`src/rtl/shared_mem_arbiter.sv`:
```
`default_nettype none
// ============================================================================
//  Module   : shared_mem_arbiter
//  Purpose  : Round-robin core arbiter for the shared data RAM, with absolute
//             priority for the host bus-transfer loader.
//  Revision : 1.0  initial release
// ============================================================================
module shared_mem_arbiter #(
    parameter int NUM_CORES = 4,
    parameter int AW        = 16,
    parameter int DW        = 8
) (
    input  logic                    clk,
    input  logic                    rst_n,
    input  logic [NUM_CORES-1:0]    core_req,
    input  logic [NUM_CORES-1:0]    core_we,
    input  logic [NUM_CORES*AW-1:0] core_addr,
    input  logic [NUM_CORES*DW-1:0] core_wdata,
    output logic [NUM_CORES-1:0]    core_gnt,
    output logic [NUM_CORES-1:0]    core_rvalid,
    output logic [DW-1:0]           core_rdata,
    input  logic                    bt_req,
    output logic                    bt_gnt,
    output logic                    mem_we,
    output logic [AW-1:0]           mem_addr,
    output logic [DW-1:0]           mem_wdata,
    input  logic [DW-1:0]           mem_rdata,
    output logic [1:0]              addr_sel
);

    localparam int PW = (NUM_CORES > 1) ? $clog2(NUM_CORES) : 1;
    localparam logic [PW:0]          c_ncores = (PW+1)'(NUM_CORES);
    localparam logic [NUM_CORES-1:0] c_one    = {{(NUM_CORES-1){1'b0}}, 1'b1};

    typedef enum logic [1:0] {
        S_IDLE     = 2'd0,
        S_CORE_ACC = 2'd1,
        S_CORE_RD  = 2'd2,
        S_BT       = 2'd3
    } state_t;

    state_t        state_q, state_d;
    logic [PW-1:0] rr_ptr_q, rr_ptr_d;
    logic [PW-1:0] win_q, win_d;

    logic [PW-1:0] w_pick;
    logic          w_any;
    logic [PW:0]   w_sum;
    logic [PW-1:0] w_inc;

    // Descending scan so the requester closest at/after rr_ptr is written last and wins.
    always_comb begin
        w_pick = '0;
        w_any  = 1'b0;
        w_sum  = '0;
        for (int i = NUM_CORES-1; i >= 0; i--) begin
            w_sum = {1'b0, rr_ptr_q} + (PW+1)'(i);
            if (w_sum >= c_ncores) begin
                w_sum = w_sum - c_ncores;
            end
            if (core_req[w_sum[PW-1:0]]) begin
                w_pick = w_sum[PW-1:0];
                w_any  = 1'b1;
            end
        end
    end

    always_comb begin
        if (win_q == PW'(NUM_CORES-1)) begin
            w_inc = '0;
        end else begin
            w_inc = win_q + PW'(1);
        end
    end

    always_ff @(posedge clk) begin
        if (!rst_n) begin
            state_q  <= S_IDLE;
            rr_ptr_q <= '0;
            win_q    <= '0;
        end else begin
            state_q  <= state_d;
            rr_ptr_q <= rr_ptr_d;
            win_q    <= win_d;
        end
    end

    always_comb begin
        state_d     = state_q;
        rr_ptr_d    = rr_ptr_q;
        win_d       = win_q;
        core_gnt    = '0;
        core_rvalid = '0;
        core_rdata  = '0;
        bt_gnt      = 1'b0;
        mem_we      = 1'b0;
        mem_addr    = '0;
        mem_wdata   = '0;
        addr_sel    = 2'b00;
        case (state_q)
            S_IDLE: begin
                if (bt_req) begin
                    state_d = S_BT;
                end else if (w_any) begin
                    win_d   = w_pick;
                    state_d = S_CORE_ACC;
                end
            end
            S_CORE_ACC: begin
                core_gnt  = c_one << win_q;
                mem_we    = core_we[win_q];
                mem_addr  = core_addr[int'(win_q)*AW +: AW];
                mem_wdata = core_wdata[int'(win_q)*DW +: DW];
                addr_sel  = 2'b01;
                if (core_we[win_q]) begin
                    rr_ptr_d = w_inc;
                    state_d  = S_IDLE;
                end else begin
                    state_d  = S_CORE_RD;
                end
            end
            S_CORE_RD: begin
                // RAM has one cycle of read latency: data addressed in CORE_ACC lands here.
                core_rvalid = c_one << win_q;
                core_rdata  = mem_rdata;
                addr_sel    = 2'b01;
                rr_ptr_d    = w_inc;
                state_d     = S_IDLE;
            end
            S_BT: begin
                bt_gnt   = 1'b1;
                addr_sel = 2'b10;
                if (!bt_req) begin
                    state_d = S_IDLE;
                end
            end
            default: begin
                state_d = S_IDLE;
            end
        endcase
    end

endmodule
`default_nettype wire

```
`config.mk`:
```
export PLATFORM = asap7
export DESIGN_NAME = shared_mem_arbiter
export DESIGN_NICKNAME = d
export VERILOG_FILES = /design/src/rtl/shared_mem_arbiter.sv
export SDC_FILE = /design/constraint.sdc
export NUM_CORES = 1
export LEC_CHECK = 0
export BUFFER_PORTS_ARGS = -buffer_cell BUFx2_ASAP7_75t_R
export CAP_MARGIN = 40
export CORE_MARGIN = 2
export CORE_UTILIZATION = 42
export CORNER = BC
export CTS_CLUSTER_SIZE = 16
export DETAILED_ROUTE_END_ITERATION = 8
export GPL_TIMING_DRIVEN = 0
export PLACE_DENSITY = 0.83
export SKIP_LAST_GASP = 1
export SLEW_MARGIN = 20
export SYNTH_ARGS = -nofsm -noshare
export SYNTH_HDL_FRONTEND = slang
export SYNTH_SLANG_ARGS = --single-unit
```
`constraint.sdc`:
```
# times in ps, capacitances in fF
create_clock -name clk -period 230 [get_ports clk]
set_input_delay 46 -clock clk [delete_from_list [all_inputs] [get_ports clk]]
set_output_delay 46 -clock clk [all_outputs]
set_load 1 [all_outputs]
```
**Word level (Yosys, flattened, before mapping)**

Cells that the tools add are included.

- Register bits: 6
- Input port bits: 115
- Output and inout port bits: 44
- Word-level logic and storage cells: 75

- Add/sub/neg operators: 8
- $lt $le $gt $ge: 9
- Eq/ne operators: 7
- Shift-type cells: 3
- Muxes and demuxes: 38
- Bitwise gates (word level): 1
- Reduce and logical (&&, ||, !) cells: 6

Operators with widths:

| kind | number |
|---|---|
| 64-bit by 7-bit indexed part select with 16-bit output | 1 |
| 32-bit by 6-bit indexed part select with 8-bit output | 1 |
| 2-bit 2-to-1 mux | 14 |
| 16-bit 2-to-1 mux | 1 |
| 8-bit 2-to-1 mux | 2 |
| 2-bit by 3-bit less-than comparator with 1-bit output (second input constant) | 5 |
| 1-bit 2-to-1 mux | 11 |
| 1-bit binary-select mux with 2-bit select | 5 |
| 3-bit >= comparator (second input constant) | 3 |
| 4-bit 2-to-1 mux | 2 |
| 2-bit one-hot mux with 2 select lines | 2 |
| 2-bit one-hot mux with 4 select lines | 1 |
| 2-bit by 1-bit subtractor with 2-bit output (second input constant) | 4 |
| 2-bit by 2-bit adder with 3-bit output (second input constant) | 2 |
| 2-bit equality test (second input constant) | 3 |
| 2-bit inequality test (second input constant) | 2 |
| 2-bit AND reduction | 2 |
| 1-bit by 2-bit left shift with 4-bit output (first input constant) | 1 |
| 2-bit by 1-bit adder with 3-bit output (second input constant) | 1 |
| 2-bit by 3-bit >= comparator with 1-bit output (second input constant) | 1 |
| 3-bit inequality test (second input constant) | 1 |
| 3-bit AND reduction | 1 |
| 2-bit by 1-bit adder with 2-bit output (second input constant) | 1 |
| 2-bit by 1-bit equality test with 1-bit output (second input constant) | 1 |
| 4 further kinds | 4 |

**Depth between registers and ports, before layout**

Gate-level depths: netlist of the first run.

- Depth in word-level cells: 12
- Gate-level depth with buffers: 6
- Depth with buffers taken out: 4

**Worst setup path before layout of the first run**

Ideal clock, no wire load.

- Path kind: flip-flop to output port
- Start point: register state_q[0]
- End point: output port mem_addr[10]
- Data arrival time: 164.3 ps
- Data required time: 184.0 ps
- Setup slack: 19.7 ps
- Stages on the path, launching flop included: 6
- Path buffers: 2
- Cell sequence: DFFHQNx1 > INVx1 > AND2x2 > BUFx2 > BUFx2 > OA211x2

- Word-level cells in the longest chain between the ends: 2

Ends and longest elaborated chain:

| item | line | text |
|---|---|---|
| from (decl) | 42 | `state_t state_q, state_d;` |
| from (signal assigned) | 82 | `state_q <= state_d;` |
| 2-bit by 1-bit equality test with 1-bit output | 100 | `case (state_q)` |
| 16-bit 2-to-1 mux | 100 |  |
| to (decl) | 25 | `output logic [AW-1:0] mem_addr,` |

Every way passes these cells.

**Worst setup path after layout of the first run**

- Start point: register win_q[1]
- End point: output port mem_wdata[3]

- Word-level cells in the longest chain between the ends: 2

Ends and longest elaborated chain:

| item | line | text |
|---|---|---|
| from (decl) | 44 | `logic [PW-1:0] win_q, win_d;` |
| from (signal assigned) | 84 | `win_q <= win_d;` |
| 32-bit by 6-bit indexed part select with 8-bit output | 113 | `mem_wdata = core_wdata[int'(win_q)*DW +: DW];` |
| 8-bit 2-to-1 mux | 100 |  |
| to (decl) | 26 | `output logic [DW-1:0] mem_wdata,` |

Every way passes these cells.

==> results_dict.tcl, run 1 <==
set metrics [dict create \
    worstSetupPathType "reg2out" \
    io_pins 159 \
    tightest_slew_ps 33.7 \
    wl_per_cell_um 2.16 \
    relSlewSlack 0.895 \
    syn_area_um2 24.9 \
    ys_top_cells_by_area "AND2x2, AO21x1, OA211x2" \
    nets 546 \
    avgViaCountPerCell 6.49 \
    cp-end-kind "output port" \
    drt_iter0_markers 93 \
    slowest_delay_ps 50 \
    area_delta_synth_final_pct 60.1 \
    drive_gt1_frac 0.755 \
    cts-root-buf "BUFx2" \
    htreeDepth 1 \
    fmax_mhz 4180 \
    finish.instance_area_um2 39.8 \
    leakagePower_uw 0.0300 \
    startpoint_type "flop" \
    die_area_um2 137 \
    skew_ps 1.43 \
    drt-total-wl_um 1040 \
    maxSlewViolCount 0 \
    grt.overflow.total 0 \
    final_cell_mix "BUFx2, AO21x1, AND2x2" \
    synthCells 259 \
    n_antenna_cell 0 \
    cap_violations 0 \
    cts_buffers 3 \
    initial_core_util 0.448 \
    first_pass_iters 4 \
    place_hpwl_um 892 \
    worst-path-buf-inv 3 \
    clock_sinks 6 \
    insertion_delay_ps 27 \
    vias 3136 \
    powerDensity_nw_per_um2 11700 \
    grt_pass1_wl_um 1520 \
    violations "setup timing" \
    syn_nets 374 \
    synth_top_area_cell "AND2x2" \
    core_um2 55.5 \
    yosysUniqueCellTypes 24 \
    worstPathMaxFanout 5 \
    grtUsageTotal 0.0860 \
    synth_xor_area_frac 0.00644 \
    path_cells "BUFx6f -> BUFx12f -> AND2x2 -> AO21x1 -> OR2x2 -> OA211x2 -> BUFx3" \
    hold_violations 0 \
    rsz0062_at_grt "yes" \
    critPathTopFamily "flip-flops" \
    fin_cells 483 \
    synth_compound_area_frac 0.395 \
    rows 27 \
    setup_viol_count_final 25 \
    synth_adder_area_share 0 \
    syn_area_per_cell_um2 0.0961 \
    hp-class "in2reg" \
    post_dp_cell_area_um2 38.0 \
    synth_top_area_share 0.190 \
    synth-simple-area-share 0.415 \
    cts_tree "built" \
    cts.path.max_buffers 2 \
    synth-seq-cells 6 \
    final_common_cell "BUFx2" \
    port_buffers 158 \
    slowest_stage "DFFHQNx2" \
    final_antenna_net_count 0 \
    synth_comb_area_leader "simple AND/OR/NAND/NOR gates" \
    synth_seq_area_share 0.0703 \
    vdd.ir_drop.worst_uv 2500 \
    yosys_warnings 1 \
    setup_slack_ps -8.95 \
    die_w_um 11.7 \
    status "finished with violations" \
    die_y_um 11.7 \
    min_period_ps 239 \
    required_ps 184 \
    final.setup.tns_ps -171 \
    gp_congestion 0.561 \
    dp_cells 471 \
    arrival_ps 193 \
    path_clk_slew_ps 10 \
    period_share 1.04 \
    holdWs_ps 41.0 \
    grt_pass1_vias 2918 \
    drc 0 \
    grt_start_max_net_pins 11 \
]
-- synthesized netlist by cell type --
cell and n:
AND2x2 54, AO21x1 53, OA211x2 31, OR2x2 26
BUFx2 24, AND3x1 21, INVx1 12, DFFHQNx1 6
NAND2x1 6, OA21x2 6, NOR2x1 4, BUFx6f 3
OA31x2 2, AO221x1 1, AO32x1 1, AOI21x1 1
INVx5 1, NAND3x1 1, NOR3x1 1, OA22x2 1
OR3x1 1, OR4x1 1, OR5x1 1, XOR2x2 1
-- kinds of logic after synthesis --
| kind of cell | count (synthesis) |
|---|---|
| AO/OA/AOI/OAI | 96 |
| XOR/XNOR | 1 |
| buffers and inverters | 40 |
| flip-flops | 6 |
| AND/OR/NAND/NOR | 116 |
-- power by group --
part / switching [µW] / total, µW / internal [µW] / leakage (µW)
combinational: 152 / 381 / 229 / 0.0288
clock: 14.1 / 31.4 / 17.3 / 0.000130
sequential: 4.91 / 54.8 / 49.9 / 0.00105
-- final cells by class --
class / instances / area (µm²)
buffer: 25 / 2.32
clock buffer: 3 / 0.219
fill: 354 / 15.7
inverter: 13 / 0.685
multi-input combinational: 213 / 20.5
sequential: 6 / 1.78
tap: 54 / 1.57
timing repair buffer: 169 / 12.8
-- path summary, 6_finish.rpt --
kind	start	to	slack, ps	cells after the start
max reg2reg	win_q[1]	rr_ptr_q[1]	46	6
max	win_q[1]	mem_wdata[3]	-9	7
min reg2reg	rr_ptr_q[0]	win_q[0]	61	2
min	rst_n	state_q[0]	41	2
-- routing by layer --
metal / wire (µm) / vias up / global-route usage
M7: 0 / - / 0
M6: 0 / 0 / 0
M5: 89 / 0 / 0.0408
M4: 227 / 64 / 0.0630
M3: 387 / 307 / 0.147
M2: 339 / 1525 / 0.175
M1: - / 1240 / -
-- state kept, by name, indices dropped and copies added (netlist names) --
name and cells:
rr_ptr_q 2, state_q 2, win_q 2
-- metrics by stage --
| step | total power, µW | setup slack [ps] | util |
|---|---|---|---|
| after CTS | 452 | -7.72 | 0.700 |
| final | 468 | -8.95 | 0.718 |
| after detailed placement | 408 | -11.4 | 0.684 |
| after global placement | 405 | -11.3 | 0.684 |
| after global routing | 485 | -14.0 | 0.718 |
| after floorplan | 308 | 19.7 | - |
-- timing repair --
action                     4_1_cts  5_1_grt
gates cloned                     0        1
setup buffers                    5        5
hold buffers                     0        0
gates resized for setup         18       19
setup endpoints to repair       31       38
pin swaps                        0        8
Power figures use the tool's default switching activity.
==> run 2: changes to the inputs <==
--- a/config.mk
+++ b/config.mk
@@ -8,12 +8,12 @@
 export BUFFER_PORTS_ARGS = -buffer_cell BUFx2_ASAP7_75t_R
 export CAP_MARGIN = 40
 export CORE_MARGIN = 2
-export CORE_UTILIZATION = 42
+export CORE_UTILIZATION = 40
 export CORNER = BC
 export CTS_CLUSTER_SIZE = 16
 export DETAILED_ROUTE_END_ITERATION = 8
 export GPL_TIMING_DRIVEN = 0
-export PLACE_DENSITY = 0.83
+export PLACE_DENSITY = 0.8
 export SKIP_LAST_GASP = 1
 export SLEW_MARGIN = 20
 export SYNTH_ARGS = -nofsm -noshare
==> run 2 against run 1 <==
The flow still finishes with violations (setup timing). Critical path depth shrank 1. Maximum frequency grew 0.32%. Sequential power shrank 0.7%. Register-to-register slack lost 9 ps. Sequential share of layout area is essentially flat. Final area shrank 0.44%. Cell count shrank 0.21%. Clock skew shrank 0.49 ps. Global-route usage shrank 0.45 points. Highest routed layer unchanged.
==> results_dict.tcl, run 2 (synthesis gave the netlist of run 1 again) <==
set metrics [dict create \
    final.setup.tns_ps -103 \
    final_common_cell "BUFx2" \
    io_pins 159 \
    setup_viol_count_final 24 \
    cap_violations 0 \
    grt_pass1_wl_um 1490 \
    path_clk_slew_ps 10 \
    rsz0062_at_grt "yes" \
    startpoint_type "flop" \
    avgViaCountPerCell 6.47 \
    holdWs_ps 40.7 \
    initial_core_util 0.420 \
    vias 3118 \
    die_y_um 11.9 \
    cp-end-kind "output port" \
    final_util 0.670 \
    post_dp_cell_area_um2 38.0 \
    clock_sinks 6 \
    hold_depth 2 \
    grt_pass1_vias 2930 \
    vdd.ir_drop.worst_uv 2530 \
    gp_congestion 0.556 \
    finish.instance_area_um2 39.7 \
    place_hpwl_um 877 \
    leakagePower_uw 0.0296 \
    final_antenna_net_count 0 \
    die_w_um 11.9 \
    tightest_slew_ps 34.1 \
    drive_gt1_frac 0.754 \
    relSlewSlack 0.894 \
    final_cell_mix "BUFx2, AO21x1, AND2x2" \
    arrival_ps 192 \
    busiest_layer "M2" \
    min_period_ps 238 \
    grtUsagem2 0.167 \
    drc 0 \
    cts-root-buf "BUFx2" \
    grt_start_max_net_pins 11 \
    wl_per_cell_um 2.13 \
    nets 543 \
    die_area_um2 141 \
    fmax_mhz 4200 \
    status "finished with violations" \
    cts_buffers 3 \
    top_regs "rr_ptr_q: 2 flops, state_q: 2 flops, win_q: 2 flops" \
    hold_violations 0 \
    maxSlewViolCount 0 \
    grtUsageTotal 0.0816 \
    hp-start "rst_n" \
    port_buffers 158 \
    skew_ps 0.937 \
    worst_r2r_path_depth 7 \
    hp-class "in2reg" \
    insertion_delay_ps 27 \
    violations "setup timing" \
    cts_tree "built" \
    drt-total-wl_um 1030 \
    ff2ff_setup_slack_ps 37 \
    worstSetupPathType "reg2out" \
    worstPathMaxFanout 10 \
    r2r_end "rr_ptr_q[1]" \
    setup_slack_ps -8.18 \
    rows 28 \
    hold_end "state_q[0]" \
    area_delta_synth_final_pct 59.4 \
    n_antenna_cell 0 \
    required_ps 184 \
    htreeDepth 1 \
    postCtsHoldBufs 0 \
    timing.rr.start "win_q[1]" \
    cts.path.max_buffers 2 \
    drt_iter0_markers 74 \
    grtUsagem3 0.150 \
    core_um2 59.2 \
    grt.overflow.total 0 \
    period_share 1.04 \
    m4_usage 0.0391 \
    first_pass_iters 3 \
    powerDensity_nw_per_um2 11700 \
]
[run 2: changes by cell type in the layout (fill, tap and decap cells not counted), sizes merged]
cell | before | now
BUF | 197 | 194
[run 2: routing by layer]
metal	routed length, µm	share of wire
M2	329	0.32
M3	400	0.39
M4	186	0.18
M5	112	0.11
M6	0	0
M7	0	0
[run 2: metrics by stage]
step                      setup WS [ps]  total power (µW)  cells
after floorplan                    19.7               308    259
after detailed placement          -12.7               409    473
after global placement            -11.2               405    473
final                             -8.18               464    482
after CTS                         -7.00               460    479
after global routing              -12.4               483    482
[run 2: how the worst max path moves through the flow]
stage	end	from
3_5_place_dp	mem_addr[8]	state_q[0]
6_report	mem_wdata[5]	win_q[1]
2_1_floorplan	mem_addr[10]	state_q[0]
4_1_cts	mem_addr[3]	win_q[1]
5_1_grt	mem_wdata[5]	win_q[1]
3_3_place_gp	mem_addr[9]	state_q[0]
[run 2: repair_timing]
action                     CTS  global route
pin swaps                    0             4
gates resized for setup     29            11
setup buffers                5             5
setup endpoints to repair   32            37
cloned                       0             0
[run 2: report_power, final]
group / internal [µW] / switching, µW
clock network: 17.3 / 15.0
logic: 227 / 151
registers: 49.9 / 4.53
[run 2: critical path, stage by stage, from the launching register on]
cell and delay, ps:
DFFHQNx2 50, BUFx3 24, AND2x2 18, AO21x1 16, OR2x2 16, OA211x2 24
BUFx2 15
[run 2: layout make-up]
| class | instances | area, µm² |
|---|---|---|
| tap | 56 | 1.63 |
| timing repair buffer | 167 | 12.6 |
| sequential | 6 | 1.78 |
| buffer | 24 | 2.14 |
| inverter | 13 | 0.685 |
| multi-input combinational | 213 | 20.6 |
| fill | 385 | 19.5 |
| clock buffer | 3 | 0.219 |
==> run 3: changes to the inputs <==
--- a/config.mk
+++ b/config.mk
@@ -14,6 +14,7 @@
 export DETAILED_ROUTE_END_ITERATION = 8
 export GPL_TIMING_DRIVEN = 0
 export PLACE_DENSITY = 0.8
+export REMOVE_ABC_BUFFERS = 1
 export SKIP_LAST_GASP = 1
 export SLEW_MARGIN = 20
 export SYNTH_ARGS = -nofsm -noshare
==> run 3 against run 2 <==
The run still ends with setup timing unresolved. Non-clock buffer count down 6. Maximum frequency down 5.9%. Worst hold slack better by 0.38 ps. Register-to-register slack worse by 13 ps. Critical endpoint is now mem_addr[4]. Largest power group unchanged.
==> results_dict.tcl, run 3 (synthesis gave the netlist of run 1 again) <==
set metrics [dict create \
    first_pass_iters 2 \
    critPathTopFamily "flip-flops" \
    rows 28 \
    cp-end-kind "output port" \
    cts_tree "built" \
    ff_latch_area_um2 1.82 \
    grt_pass1_wl_um 1510 \
    status "finished with violations" \
    cts.path.max_buffers 2 \
    fmax_mhz 3950 \
    min_period_ps 253 \
    arrival_ps 207 \
    nFillCells 336 \
    drt-total-wl_um 1020 \
    final_cell_mix "BUFx2, AO21x1, AND2x2" \
    clock_sinks 6 \
    final_antenna_net_count 0 \
    maxSlewViolCount 0 \
    gp_congestion 0.580 \
    port_buffers 158 \
    n_antenna_cell 0 \
    hold_violations 0 \
    vdd.ir_drop.worst_uv 2270 \
    hp-class "in2reg" \
    worstSetupPathType "reg2out" \
    period_share 1.10 \
    relSlewSlack 0.848 \
    drive_gt1_frac 0.755 \
    htreeDepth 1 \
    preCtsSetupSlack_ps -106 \
    cts-root-buf "BUFx2" \
    startpoint_type "flop" \
    cp_common_cell "BUFx12f" \
    cap_violations 0 \
    skew_ps 1.73 \
    worst-path-buf-inv 3 \
    avgViaCountPerCell 6.47 \
    grt.overflow.total 0 \
    path_cells "BUFx12f -> BUFx12f -> AND2x2 -> AO21x1 -> OR2x2 -> OA211x2 -> BUFx3" \
    area_delta_synth_final_pct 66.8 \
    nets 537 \
    hold_depth 2 \
    drt_iter0_markers 135 \
    fin_cells 477 \
    multi_input_comb_area_um2 21.1 \
    insertion_delay_ps 28 \
    leakagePower_uw 0.0333 \
    path_clk_slew_ps 11 \
    cts_buffers 3 \
    powerDensity_nw_per_um2 12200 \
    setup_viol_count_final 25 \
    worstPathMaxFanout 6 \
    grt_start_max_net_pins 31 \
    worstSetupPathDepth 7 \
    core_um2 59.2 \
    wl_per_cell_um 2.14 \
    final_common_cell "BUFx2" \
    violations "setup timing" \
    die_w_um 11.9 \
    setup_slack_ps -23.1 \
    top_regs "rr_ptr_q: 2 flops, state_q: 2 flops, win_q: 2 flops" \
    slowest_delay_ps 56 \
    tightest_slew_ps 48.7 \
    initial_core_util 0.420 \
    grtUsageTotal 0.0851 \
    place_hpwl_um 790 \
    die_area_um2 141 \
    drc 0 \
    dp_cells 450 \
    worst_r2r_path_depth 8 \
    die_y_um 11.9 \
    total_power_uw 505 \
    postCtsHoldBufs 0 \
    slowest_stage "DFFHQNx3" \
    required_ps 184 \
    io_pins 159 \
    rsz0062_at_grt "yes" \
    vias 3084 \
    grt_pass1_vias 2990 \
]
==> run 3: worst paths after layout <==
kind,end,startpoint,slack [ps]
max reg2reg,rr_ptr_q[1],win_q[1],24
min reg2reg,win_q[0],rr_ptr_q[0],60
max,mem_addr[4],win_q[1],-23
min,state_q[0],rst_n,41
==> run 3: where the power goes <==
group / leakage (µW) / switching, µW / total (µW) / internal (µW)
Combinational: 0.0319 / 151 / 403 / 252
Sequential: 0.00117 / 11.6 / 62.3 / 50.8
Clock: 0.000174 / 16.9 / 39.8 / 22.9
==> run 3: layer usage <==
layer  up-vias  wire, µm  global-route usage
M1        1223         -                   -
M2        1495       267               0.127
M3         273       406               0.149
M4          93       217              0.0934
M5           0       132              0.0576
M6           0         0                   0
M7           -         0                   0
==> run 3: stage by stage <==
stage                     instance area, µm²  hold WS (ps)  utilization  setup TNS [ps]
after global placement                  35.9          59.6        0.606           -6380
after global routing                    41.5          41.2        0.701            -644
after CTS                               41.1          40.9        0.694            -500
after detailed placement                36.5          59.0        0.617           -2076
after floorplan                         22.7          46.2            -           -4284
final                                   41.5          41.1        0.701            -512
==> run 3: area by class of cell <==
cell class / instances / share of cell area
multi-input combinational: 213 / 0.509
timing repair buffer: 185 / 0.383
sequential: 6 / 0.0439
tap: 56 / 0.0393
inverter: 13 / 0.0172
clock buffer: 4 / 0.00702
==> run 3: repair_timing <==
item / in CTS / in global routing
endpoints found under the setup margin: 35 / 32
cloned: 2 / 0
pin swaps: 15 / 9
resized for setup: 61 / 5
setup buffers: 18 / 3
